===== config.mk =====
export PLATFORM = ihp-sg13g2
export DESIGN_NAME = uart_tx_core
export DESIGN_NICKNAME = d
export VERILOG_FILES = /design/src/rtl/uart_tx_core.sv
export SDC_FILE = /design/constraint.sdc
export NUM_CORES = 1
export LEC_CHECK = 0
export ABC_CLOCK_PERIOD_IN_PS = 2300
export BUFFER_PORTS_ARGS = -buffer_cell sg13g2_buf_2
export CAP_MARGIN = 10
export CORE_MARGIN = 18
export CORE_UTILIZATION = 61
export CTS_CLUSTER_DIAMETER = 40
export DETAILED_ROUTE_END_ITERATION = 8
export HOLD_SLACK_MARGIN = 0.03
export PLACE_DENSITY = 0.9
export SKIP_CTS_REPAIR_TIMING = 1
export SLEW_MARGIN = 20
export SYNTH_ARGS = -nofsm -noshare
export SYNTH_HDL_FRONTEND = slang
export SYNTH_SLANG_ARGS = --single-unit

===== constraint.sdc =====
create_clock -name clk -period 2.3 [get_ports clk]
set_clock_uncertainty 0.1 [all_clocks]
set_input_delay 0.23 -clock clk [delete_from_list [all_inputs] [get_ports clk]]
set_output_delay 0.23 -clock clk [all_outputs]
set_load 0.03 [all_outputs]

===== src/rtl/uart_tx_core.sv =====
// uart_tx_core: UART transmitter with a one-deep holding register.
// A byte written by the LSU waits in the holding register. It is then framed
// as start, DATA_BITS data bits LSB-first, optional parity, and one or two
// stop bits, and shifted out on a registered serial line.
//
// Ports:
//   clk, rst     system clock, asynchronous active-high reset
//   tx_wdata     byte to transmit
//   tx_we        one-cycle write strobe
//   baud_div     clock cycles per serial bit (0 behaves as 1)
//   parity_en    append parity bit after data
//   parity_odd   1 = odd parity, 0 = even parity
//   two_stop     1 = two stop bits, 0 = one stop bit
//   clr_err      clears tx_overflow
//   tx           serial line, idle high
//   TxFF         holding register full
//   tx_busy      frame in progress
//   tx_done      one-cycle pulse after the last stop bit
//   tx_overflow  sticky: a write was dropped because TxFF was set
module uart_tx_core #(
  parameter int unsigned DATA_BITS = 8,
  parameter int unsigned DIV_W     = 16
) (
  input  logic                 clk,
  input  logic                 rst,
  input  logic [DATA_BITS-1:0] tx_wdata,
  input  logic                 tx_we,
  input  logic [DIV_W-1:0]     baud_div,
  input  logic                 parity_en,
  input  logic                 parity_odd,
  input  logic                 two_stop,
  input  logic                 clr_err,
  output logic                 tx,
  output logic                 TxFF,
  output logic                 tx_busy,
  output logic                 tx_done,
  output logic                 tx_overflow
);

  localparam logic [2:0] S_IDLE   = 3'd0;
  localparam logic [2:0] S_START  = 3'd1;
  localparam logic [2:0] S_DATA   = 3'd2;
  localparam logic [2:0] S_PARITY = 3'd3;
  localparam logic [2:0] S_STOP   = 3'd4;

  localparam int unsigned       IDX_W    = (DATA_BITS > 1) ? $clog2(DATA_BITS) : 1;
  localparam logic [IDX_W-1:0]  LAST_IDX = IDX_W'(DATA_BITS - 1);

  logic [2:0]           state;
  logic [DATA_BITS-1:0] hold;
  logic [DATA_BITS-1:0] shifter;
  logic [DATA_BITS-1:0] shift_next;
  logic [IDX_W-1:0]     bit_idx;
  logic [DIV_W-1:0]     bit_cnt;
  logic [DIV_W-1:0]     cfg_div_m1;
  logic [DIV_W-1:0]     div_m1;
  logic                 cfg_par_en;
  logic                 cfg_two_stop;
  logic                 par_bit;
  logic                 stop_second;
  logic                 bit_end;
  logic                 stop_end;
  logic                 load;

  always_comb begin
    div_m1     = (baud_div == '0) ? '0 : baud_div - DIV_W'(1);
    bit_end    = (bit_cnt == '0);
    stop_end   = (state == S_STOP) && bit_end && (!cfg_two_stop || stop_second);
    // A frame is loaded from the holding register either from an idle line
    // or on the very edge that ends the last stop bit (no idle gap).
    load       = TxFF && ((state == S_IDLE) || stop_end);
    shift_next = shifter >> 1;
  end

  assign tx_busy = (state != S_IDLE);

  // Holding register and overflow flag. Acceptance needs TxFF=0 and a load
  // needs TxFF=1, so the two never collide; a write on a load edge is dropped.
  always_ff @(posedge clk or posedge rst) begin
    if (rst) begin
      hold        <= '0;
      TxFF        <= 1'b0;
      tx_overflow <= 1'b0;
    end else begin
      if (tx_we && !TxFF) begin
        hold <= tx_wdata;
        TxFF <= 1'b1;
      end else if (load) begin
        TxFF <= 1'b0;
      end
      if (tx_we && TxFF) begin
        tx_overflow <= 1'b1;
      end else if (clr_err) begin
        tx_overflow <= 1'b0;
      end
    end
  end

  // Frame sequencer. Line config is captured at load so that mid-frame
  // register writes cannot corrupt the frame in flight.
  always_ff @(posedge clk or posedge rst) begin
    if (rst) begin
      state        <= S_IDLE;
      tx           <= 1'b1;
      tx_done      <= 1'b0;
      shifter      <= '0;
      bit_idx      <= '0;
      bit_cnt      <= '0;
      cfg_div_m1   <= '0;
      cfg_par_en   <= 1'b0;
      cfg_two_stop <= 1'b0;
      par_bit      <= 1'b0;
      stop_second  <= 1'b0;
    end else begin
      tx_done <= 1'b0;
      if (load) begin
        state        <= S_START;
        tx           <= 1'b0;
        shifter      <= hold;
        par_bit      <= (^hold) ^ parity_odd;
        cfg_par_en   <= parity_en;
        cfg_two_stop <= two_stop;
        cfg_div_m1   <= div_m1;
        bit_cnt      <= div_m1;
        if (stop_end) begin
          tx_done <= 1'b1;
        end
      end else if (state != S_IDLE) begin
        if (!bit_end) begin
          bit_cnt <= bit_cnt - DIV_W'(1);
        end else begin
          bit_cnt <= cfg_div_m1;
          case (state)
            S_START: begin
              state   <= S_DATA;
              tx      <= shifter[0];
              bit_idx <= '0;
            end
            S_DATA: begin
              if (bit_idx == LAST_IDX) begin
                if (cfg_par_en) begin
                  state <= S_PARITY;
                  tx    <= par_bit;
                end else begin
                  state       <= S_STOP;
                  tx          <= 1'b1;
                  stop_second <= 1'b0;
                end
              end else begin
                shifter <= shift_next;
                tx      <= shift_next[0];
                bit_idx <= bit_idx + IDX_W'(1);
              end
            end
            S_PARITY: begin
              state       <= S_STOP;
              tx          <= 1'b1;
              stop_second <= 1'b0;
            end
            S_STOP: begin
              if (stop_end) begin
                tx_done <= 1'b1;
                state   <= S_IDLE;
                tx      <= 1'b1;
              end else begin
                stop_second <= 1'b1;
              end
            end
            default: begin
              state <= S_IDLE;
              tx    <= 1'b1;
            end
          endcase
        end
      end
    end
  end

endmodule


==> results of run 1 <==
-- cell families (layout without fill, tap and decap cells) --
| family | after synthesis | after routing | share of synthesized area |
|---|---|---|---|
| simple gates | 142 | 142 | 0.213 |
| flops | 62 | 62 | 0.487 |
| mux | 17 | 17 | 0.0494 |
| compound gates | 95 | 95 | 0.148 |
| buf+inv | 53 | 135 | 0.0654 |
| xor+xnor | 16 | 16 | 0.0372 |
-- per-layer routing --
metal | vias up | global-route usage | wire, µm
Metal2 | 1459 | 0.233 | 6320
Metal4 | 7 | 0.00246 | 809
Metal3 | 150 | 0.131 | 5070
Metal1 | 1538 | - | -
Metal5 | - | 0 | 24
-- per-stage QoR --
step	instance area (µm²)	std cells	utilization	power, µW
6_report	7180	467	0.725	4480
4_1_cts	6990	455	0.705	4430
3_5_place_dp	6580	436	0.664	3570
5_1_grt	7180	467	0.725	4700
2_1_floorplan	6240	385	-	3270
3_3_place_gp	6580	436	0.664	3510
-- sequential cells by signal, summed over array words and instances (netlist names), 3 cells and up --
signal / flops
hold: 8
state: 3
shifter: 8
cfg_div_m1: 16
bit_idx: 3
bit_cnt: 16
-- layout by cell type (no fill, tap or decap), drive strengths merged, types with 4 or more instances in the layout --
cell and n:
nand2 30, nand4 4, nor4 6, nor3 15, a21oi 19, and3 4, a21o 6, xor2 4
nor2b 9, or2 7, dfrbpq 62, inv 42, nor2 23, dlygate4sd3 12, nand3 21, a22oi 16
and2 8, nand2b 9, xnor2 12, mux2 17, buf 81, o21ai 53
-- where the power goes --
part           switching (µW)  internal (µW)
logic                     736            558
registers                 232           2120
clock network             307            525
total                    1280           3210
-- area by class of cell --
cell class	instances	area, µm²
sequential	62	3040
fill	420	2730
clock buffer	17	392
clock inverter	2	10.9
multi-input combinational	270	2800
inverter	40	218
timing repair buffer	76	728
-- worst paths after layout --
check,start,to,slack [ns],depth (start not counted)
max,bit_cnt[0],bit_cnt[15],0.39,7
min,baud_div[10],cfg_div_m1[10],0.06,4
max reg2reg,bit_cnt[0],bit_cnt[15],0.39,7
min reg2reg,stop_second,stop_second,0.19,2
max in group asynchronous,rst,bit_cnt[9],1.41,5
min in group asynchronous,rst,cfg_div_m1[12],0.13,2
-- critical path: stages, from the launching register on --
cell and delay (ns):
dfrbpq_1 0.22, nor4_2 0.27, nand3_1 0.30, buf_1 0.19, nor4_1 0.36, nor3_1 0.11
o21ai_1 0.13, nand3_1 0.11
==> flow_summary.toml, run 1 <==
[power_and_ir_drop]
power_density_nw_per_um2 = 624
leakage_uw = 0.223
peakVddDrop_mv = 8.07

[timing]
finalMaxSlewViolations = 0
fin_ws_ns = 0.388
worstMarginPinSlew_ns = 0.460
tns_ns = 0
drv_fanout = 1
setup_viol = 0
holdWs_ns = 0.0620
fmax_mhz = 523
finalCritPeriodShare = 0.831
max_slew_margin = 0.817
rsz0062_at_grt = "false"
final_hold_viol_count = 0
period_minus_slack_ns = 1.91

[flow_run]
drv_cap = 0

[layout]
layout-drive-gt1-share = 0.152
area_growth_pct = 15.1
antennaDiodeCount = 0
nets = 498

[synthesis]
synth_most_common_cell = "dfrbpq_1"
synth_common_cells = "62 x dfrbpq_1, 53 x o21ai_1, 40 x inv_1"
syn-instance-count = 385
synth_area_per_cell_um2 = 16.2
ys_types = 36
yosys_most_used_dff = "dfrbpq_1"
synth_top_cell_by_area = "dfrbpq_1"
syn-num-nets = 416
yosysTopAreaCellShare = 0.487
synth_area_um2 = 6240
yosysWarnings = 1
synthTopCellsByArea = "dfrbpq_1 49%, o21ai_1 7.7%, mux2_1 4.9%"
synth_seq_area_share = 0.487
ys_ff_latch = 62

[cts]
cts_tree = "built"
insertion_delay_ns = 0.33
h-tree-depth = 4
clk_root_buffer_cell = "buf_4"
clockBufferDepth = 2
clkSlewWorstSetupHoldPaths_ns = 0.03
cts.sinks = 62
cts_made_buffers = 17

[route]
routedWlPerCell_um = 26.2
via_per_inst = 6.75
drt_pre_antenna_iters = 4
first_iter_violations = 328
drc = 0
ant_nets = 0
wirelength_um = 12200
vias = 3154

[die]
dieArea_um2 = 18800
die_h_um = 137
tapCellCount = 0
die_w_um = 137
initial_core_util = 0.630
core_um2 = 9910
rows = 26
io_pins = 36

[global_routing]
grt_pass1_vias = 3145
antenna_found_initial = 0
grt_max_degree = 17
grt-ovfl-total = 0
grt_pass1_wl_um = 19300
grtUsageTotal = 0.0881

[worst_setup_path]
critPathCaptureType = "flip-flop"
critPathMaxFanout = 6
worst_setup_path_start_kind = "flip-flop"
cp_data_required_time_ns = 2.40
path_class = "flip-flop to flip-flop"
cp.arrival_ns = 2.01

[status]
status = "finished with violations"
violations = "fanout limit"

[placement]
dpl_worst_slack_ns = 0.361
finalWeightedCongestion = 0.491
portBuffers = 35
hpwl_um = 8530

[min_path]
hp-class = "input port to flip-flop"
Note: power is estimated with default switching activity, not from simulation.
==> run 2, diff against run 1 <==
- ABC_CLOCK_PERIOD_IN_PS: 2300 -> 1800
- CORE_UTILIZATION: 61 -> 59
- PLACE_DENSITY: 0.9 -> 0.88
- clock period: 2.3 -> 1.8 ns (I/O delays scaled with it)
==> run 2 against run 1 <==
  * The run still ends with fanout limit unresolved
  * Total power grew 28%
  * Highest routed layer unchanged
  * Setup slack lost 0.23 ns
  * Largest power group unchanged
  * Final area grew 1.7%
  * First-iteration DRC count grew 13%
  * Critical endpoint is now bit_cnt[11]
  * Combinational power grew 31%
==> flow_summary.toml, run 2 (synthesis results as in run 1) <==
[status]
status = "finished with violations"
violations = "fanout limit"

[timing]
final_hold_viol_count = 0
drv_fanout = 1
finalCritPeriodShare = 0.912
setup_viol = 0
rsz0062_at_grt = "false"
max_slew_margin = 0.877
finalMaxSlewViolations = 0
fmax_mhz = 609
holdWs_ns = 0.0326
period_minus_slack_ns = 1.64
tns_ns = 0
worstMarginPinSlew_ns = 0.308

[route]
wirelength_um = 11900
drt_pre_antenna_iters = 4
drc = 0
wl_metal2_um = 6030
via_per_inst = 6.53
first_iter_violations = 369
wl_metal3_um = 5070
routedWlPerCell_um = 24.9
ant_nets = 0
wl_metal4_um = 767
vias = 3120

[global_routing]
grt_max_degree = 17
grt_pass1_wl_um = 18900
grtUsageTotal = 0.0859
antenna_found_initial = 0
grt-ovfl-total = 0
grt_pass1_vias = 3030

[worst_setup_path]
worst-path-buf-inv = 1
path_class = "flip-flop to flip-flop"
r2r_start = "state[1]"
cp_top_family = "simple AND/OR/NAND/NOR gates"
critPathMaxFanout = 8
cp_data_required_time_ns = 1.90
setup.worst_path.start = "state[1]"
crit_chain = "nor2_1 > nand4_1 > or3_1 > a21oi_2 > buf_1 > o21ai_1 > a22oi_1"
rrSetupSlack_ns = 0.16
cp.arrival_ns = 1.74
slowest_delay_ns = 0.27
critPathCaptureType = "flip-flop"
worst_setup_path_start_kind = "flip-flop"
crit_slowest_cell = "nand4_1"

[die]
dieArea_um2 = 19300
tapCellCount = 0
initial_core_util = 0.621
rows = 26
die_w_um = 139
io_pins = 36
die_h_um = 139
core_um2 = 10000

[cts]
cts_tree = "built"
insertion_delay_ns = 0.33
h-tree-depth = 4
cts_made_buffers = 17
clkSlewWorstSetupHoldPaths_ns = 0.03
clockBufferDepth = 2
cts.sinks = 62
clk_root_buffer_cell = "buf_4"

[min_path]
hp-class = "input port to flip-flop"
min_from = "baud_div[4]"

[layout]
reg_top3 = "bit_cnt: 16 flops, cfg_div_m1: 16 flops"
mostFrequentLayoutCells = "62 x dfrbpq_1, 53 x o21ai_1, 42 x inv_1, 42 x buf_2, 29 x buf_1"
area_growth_pct = 17.0
antennaDiodeCount = 0
fin_util = 0.727
stdcell_count = 478
nets = 509
layout-drive-gt1-share = 0.161
stdcell_area_um2 = 7300
final_common_cell = "dfrbpq_1"

[flow_run]
drv_cap = 0

[placement]
finalWeightedCongestion = 0.508
placed_cells = 443
portBuffers = 35
placed_area_um2 = 6640
hpwl_um = 8650

[power_and_ir_drop]
leakage_uw = 0.221
peakVddDrop_mv = 6.82
power_density_nw_per_um2 = 785
## run 2: cell types whose count changed in the layout (fill, tap and decap cells not counted), sizes merged
cell	delta
dlygate4sd3	+3
buf	+8
## run 2: power breakdown
part           total (µW)  switching [µW]  internal (µW)
Sequential           2990             281           2710
Combinational        1690             943            743
Clock                1060             386            672
## run 2: through the flow
step / worst slack (ns) / power (µW)
floorplan: 0.225 / 4180
global placement: 0.272 / 4520
detailed placement: 0.205 / 4600
CTS: 0.119 / 5690
global route: 0.0332 / 6040
finish: 0.159 / 5740
## run 2: final timing paths
path	to	depth (start not counted)
setup / recovery	bit_cnt[11]	7
hold / removal	cfg_div_m1[4]	4
setup reg to reg	bit_cnt[11]	7
hold reg to reg	stop_second	2
max in group asynchronous	cfg_par_en	4
min in group asynchronous	shifter[3]	2
## run 2: layout make-up
type                            instances  area [µm²]
Inverter                               40         218
Timing Repair Buffer                   87         851
Clock buffer                           17         392
Multi-Input combinational cell        270        2800
Sequential cell                        62        3040
Fill cell                             447        2740
Clock inverter                          2        10.9
## run 2: tightest hold or removal path, stage by stage
cell	delay (ns)
buf_2	0.07
xor2_1	0.08
nand2_1	0.04
o21ai_1	0.05
## run 2: layer usage
metal | share of wire | track usage | up-vias
Metal3 | 0.43 | 0.131 | 134
Metal4 | 0.064 | 0 | 7
Metal2 | 0.51 | 0.224 | 1420
Metal1 | - | - | 1559
Metal5 | 0.0033 | 0 | -
==> run 3, diff against run 2 <==
- PLACE_DENSITY: 0.88 -> default
- PLACE_DENSITY_LB_ADDON: default -> 0.15
==> run 3 against run 2 <==
  * Die area stayed put
  * Critical path depth stayed put
  * Routed wire length is 0.90% higher
  * Non-clock buffer count is 2 higher
  * The run still ends with fanout limit unresolved
  * Total power is 0.52% lower
  * Cell count is 0.42% higher
  * Combinational power hardly changed
  * Via count is 2.8% lower
  * Register-to-register slack better by 0.04 ns
==> flow_summary.toml, run 3 (synthesis results as in run 1) <==
[status]
status = "finished with violations"
violations = "fanout limit"

[layout]
nets = 511
mostFrequentLayoutCells = "62 x dfrbpq_1, 53 x o21ai_1, 42 x inv_1"
n_fill_cell = 444
stdcell_count = 480
area_growth_pct = 17.6
reg_top3 = "bit_cnt: 16 flops, cfg_div_m1: 16 flops"
multi_input_area_um2 = 2800
antennaDiodeCount = 0
final_common_cell = "dfrbpq_1"
register_area_um2 = 3040
layout-drive-gt1-share = 0.158

[die]
tapCellCount = 0
initial_core_util = 0.621
dieArea_um2 = 19300
rows = 26
die_w_um = 139
core_um2 = 10000
io_pins = 36
die_h_um = 139

[worst_setup_path]
rrSetupSlack_ns = 0.20
r2r_end = "cfg_div_m1[1]"
crit_slowest_cell = "nand4_1"
critPathMaxFanout = 8
setup.worst_path.start = "state[1]"
slowest_delay_ns = 0.24
crit_chain = "nor2_1 > nand4_1 > or3_1 > a21oi_2 > buf_1 > o21ai_1 > o21ai_1"
cp.arrival_ns = 1.70
worst_setup_path_start_kind = "flip-flop"
r2r_start = "state[1]"
critPathCaptureType = "flip-flop"
critPathMostFrequentCell = "o21ai_1"
path_class = "flip-flop to flip-flop"
cp_data_required_time_ns = 1.90
reg2reg_depth = 7

[timing]
rsz0062_at_grt = "false"
final_hold_viol_count = 0
period_minus_slack_ns = 1.60
worstMarginPinSlew_ns = 0.290
max_slew_margin = 0.884
finalMaxSlewViolations = 0
tns_ns = 0
setup_viol = 0
fin_ws_ns = 0.202
drv_fanout = 1
fmax_mhz = 626
finalCritPeriodShare = 0.888

[flow_run]
drv_cap = 0

[cts]
cts.sinks = 62
cts_tree = "built"
clk_root_buffer_cell = "buf_4"
clockBufferDepth = 2
cts_made_buffers = 17
clkSlewWorstSetupHoldPaths_ns = 0.03
h-tree-depth = 4
insertion_delay_ns = 0.34

[route]
routedWlPerCell_um = 25.0
via_per_inst = 6.32
first_iter_violations = 233
wl_metal2_um = 6290
wl_metal3_um = 5170
drt_pre_antenna_iters = 4
wl_metal4_um = 539
maxUsedRoutingLayer = "Metal5"
ant_nets = 0
vias = 3033
drc = 0
wirelength_um = 12000

[min_path]
hp-class = "input port to flip-flop"
min_to = "cfg_div_m1[5]"
min_from = "baud_div[5]"
holdPathStages = 4

[placement]
placed_cells = 444
finalWeightedCongestion = 0.490
hpwl_um = 8920
portBuffers = 35
dpl_worst_slack_ns = 0.124

[global_routing]
grt_pass1_wl_um = 18800
antenna_found_initial = 0
grt-ovfl-total = 0
grt_pass1_vias = 3008
grtUsageTotal = 0.0870
grt_max_degree = 17

[power_and_ir_drop]
leakage_uw = 0.222
peakVddDrop_mv = 6.85
power_density_nw_per_um2 = 777
run 3: changes by cell type in the layout (fill, tap and decap cells not counted):
cell,before,now
buf_1,29,30
buf_2,42,40
buf_4,2,3
dlygate4sd3_1,15,17
run 3: worst max-delay path, delay by kind of cell, from the launching register on:
kind	cells	cell delay [ns]
simple gates	3	0.60
compound gates	3	0.33
flops	1	0.23
buf+inv	1	0.21
run 3: how the worst max path moves through the flow:
stage | to | slack (ns) | cells after the start
floorplan | TxFF | 0.22 | 1
global placement | bit_cnt[1] | 0.12 | 8
detailed placement | bit_cnt[1] | 0.12 | 8
CTS | cfg_div_m1[1] | 0.24 | 7
global route | cfg_div_m1[1] | 0.09 | 7
finish | cfg_div_m1[1] | 0.20 | 7
run 3: where the power goes:
group / switching (µW) / total, µW / internal [µW]
registers: 278 / 2990 / 2710
clock network: 381 / 1050 / 672
logic: 919 / 1660 / 744
total: 1580 / 5710 / 4130
run 3: layout make-up:
cell class | instances | share of cell area
Timing Repair Buffer | 89 | 0.121
Multi-Input combinational cell | 270 | 0.381
Clock buffer | 17 | 0.0534
Sequential cell | 62 | 0.414
Inverter | 40 | 0.0297
Clock inverter | 2 | 0.00148
run 3: per-stage QoR:
stage | hold WS [ns] | cell area [µm²] | power [µW] | util
6_report | 0.0274 | 7340 | 5710 | 0.731
5_1_grt | 0.0381 | 7340 | 6000 | 0.731
4_1_cts | -0.0757 | 7060 | 5670 | 0.703
3_3_place_gp | 0.169 | 6660 | 4530 | 0.663
2_1_floorplan | 0.158 | 6240 | 4180 | -
3_5_place_dp | 0.177 | 6660 | 4610 | 0.663
run 3: routing by layer:
| layer | vias up | GRT usage |
|---|---|---|
| Metal4 | 2 | 0.000969 |
| Metal2 | 1378 | 0.227 |
| Metal3 | 91 | 0.132 |
| Metal5 | - | 0 |
| Metal1 | 1562 | - |
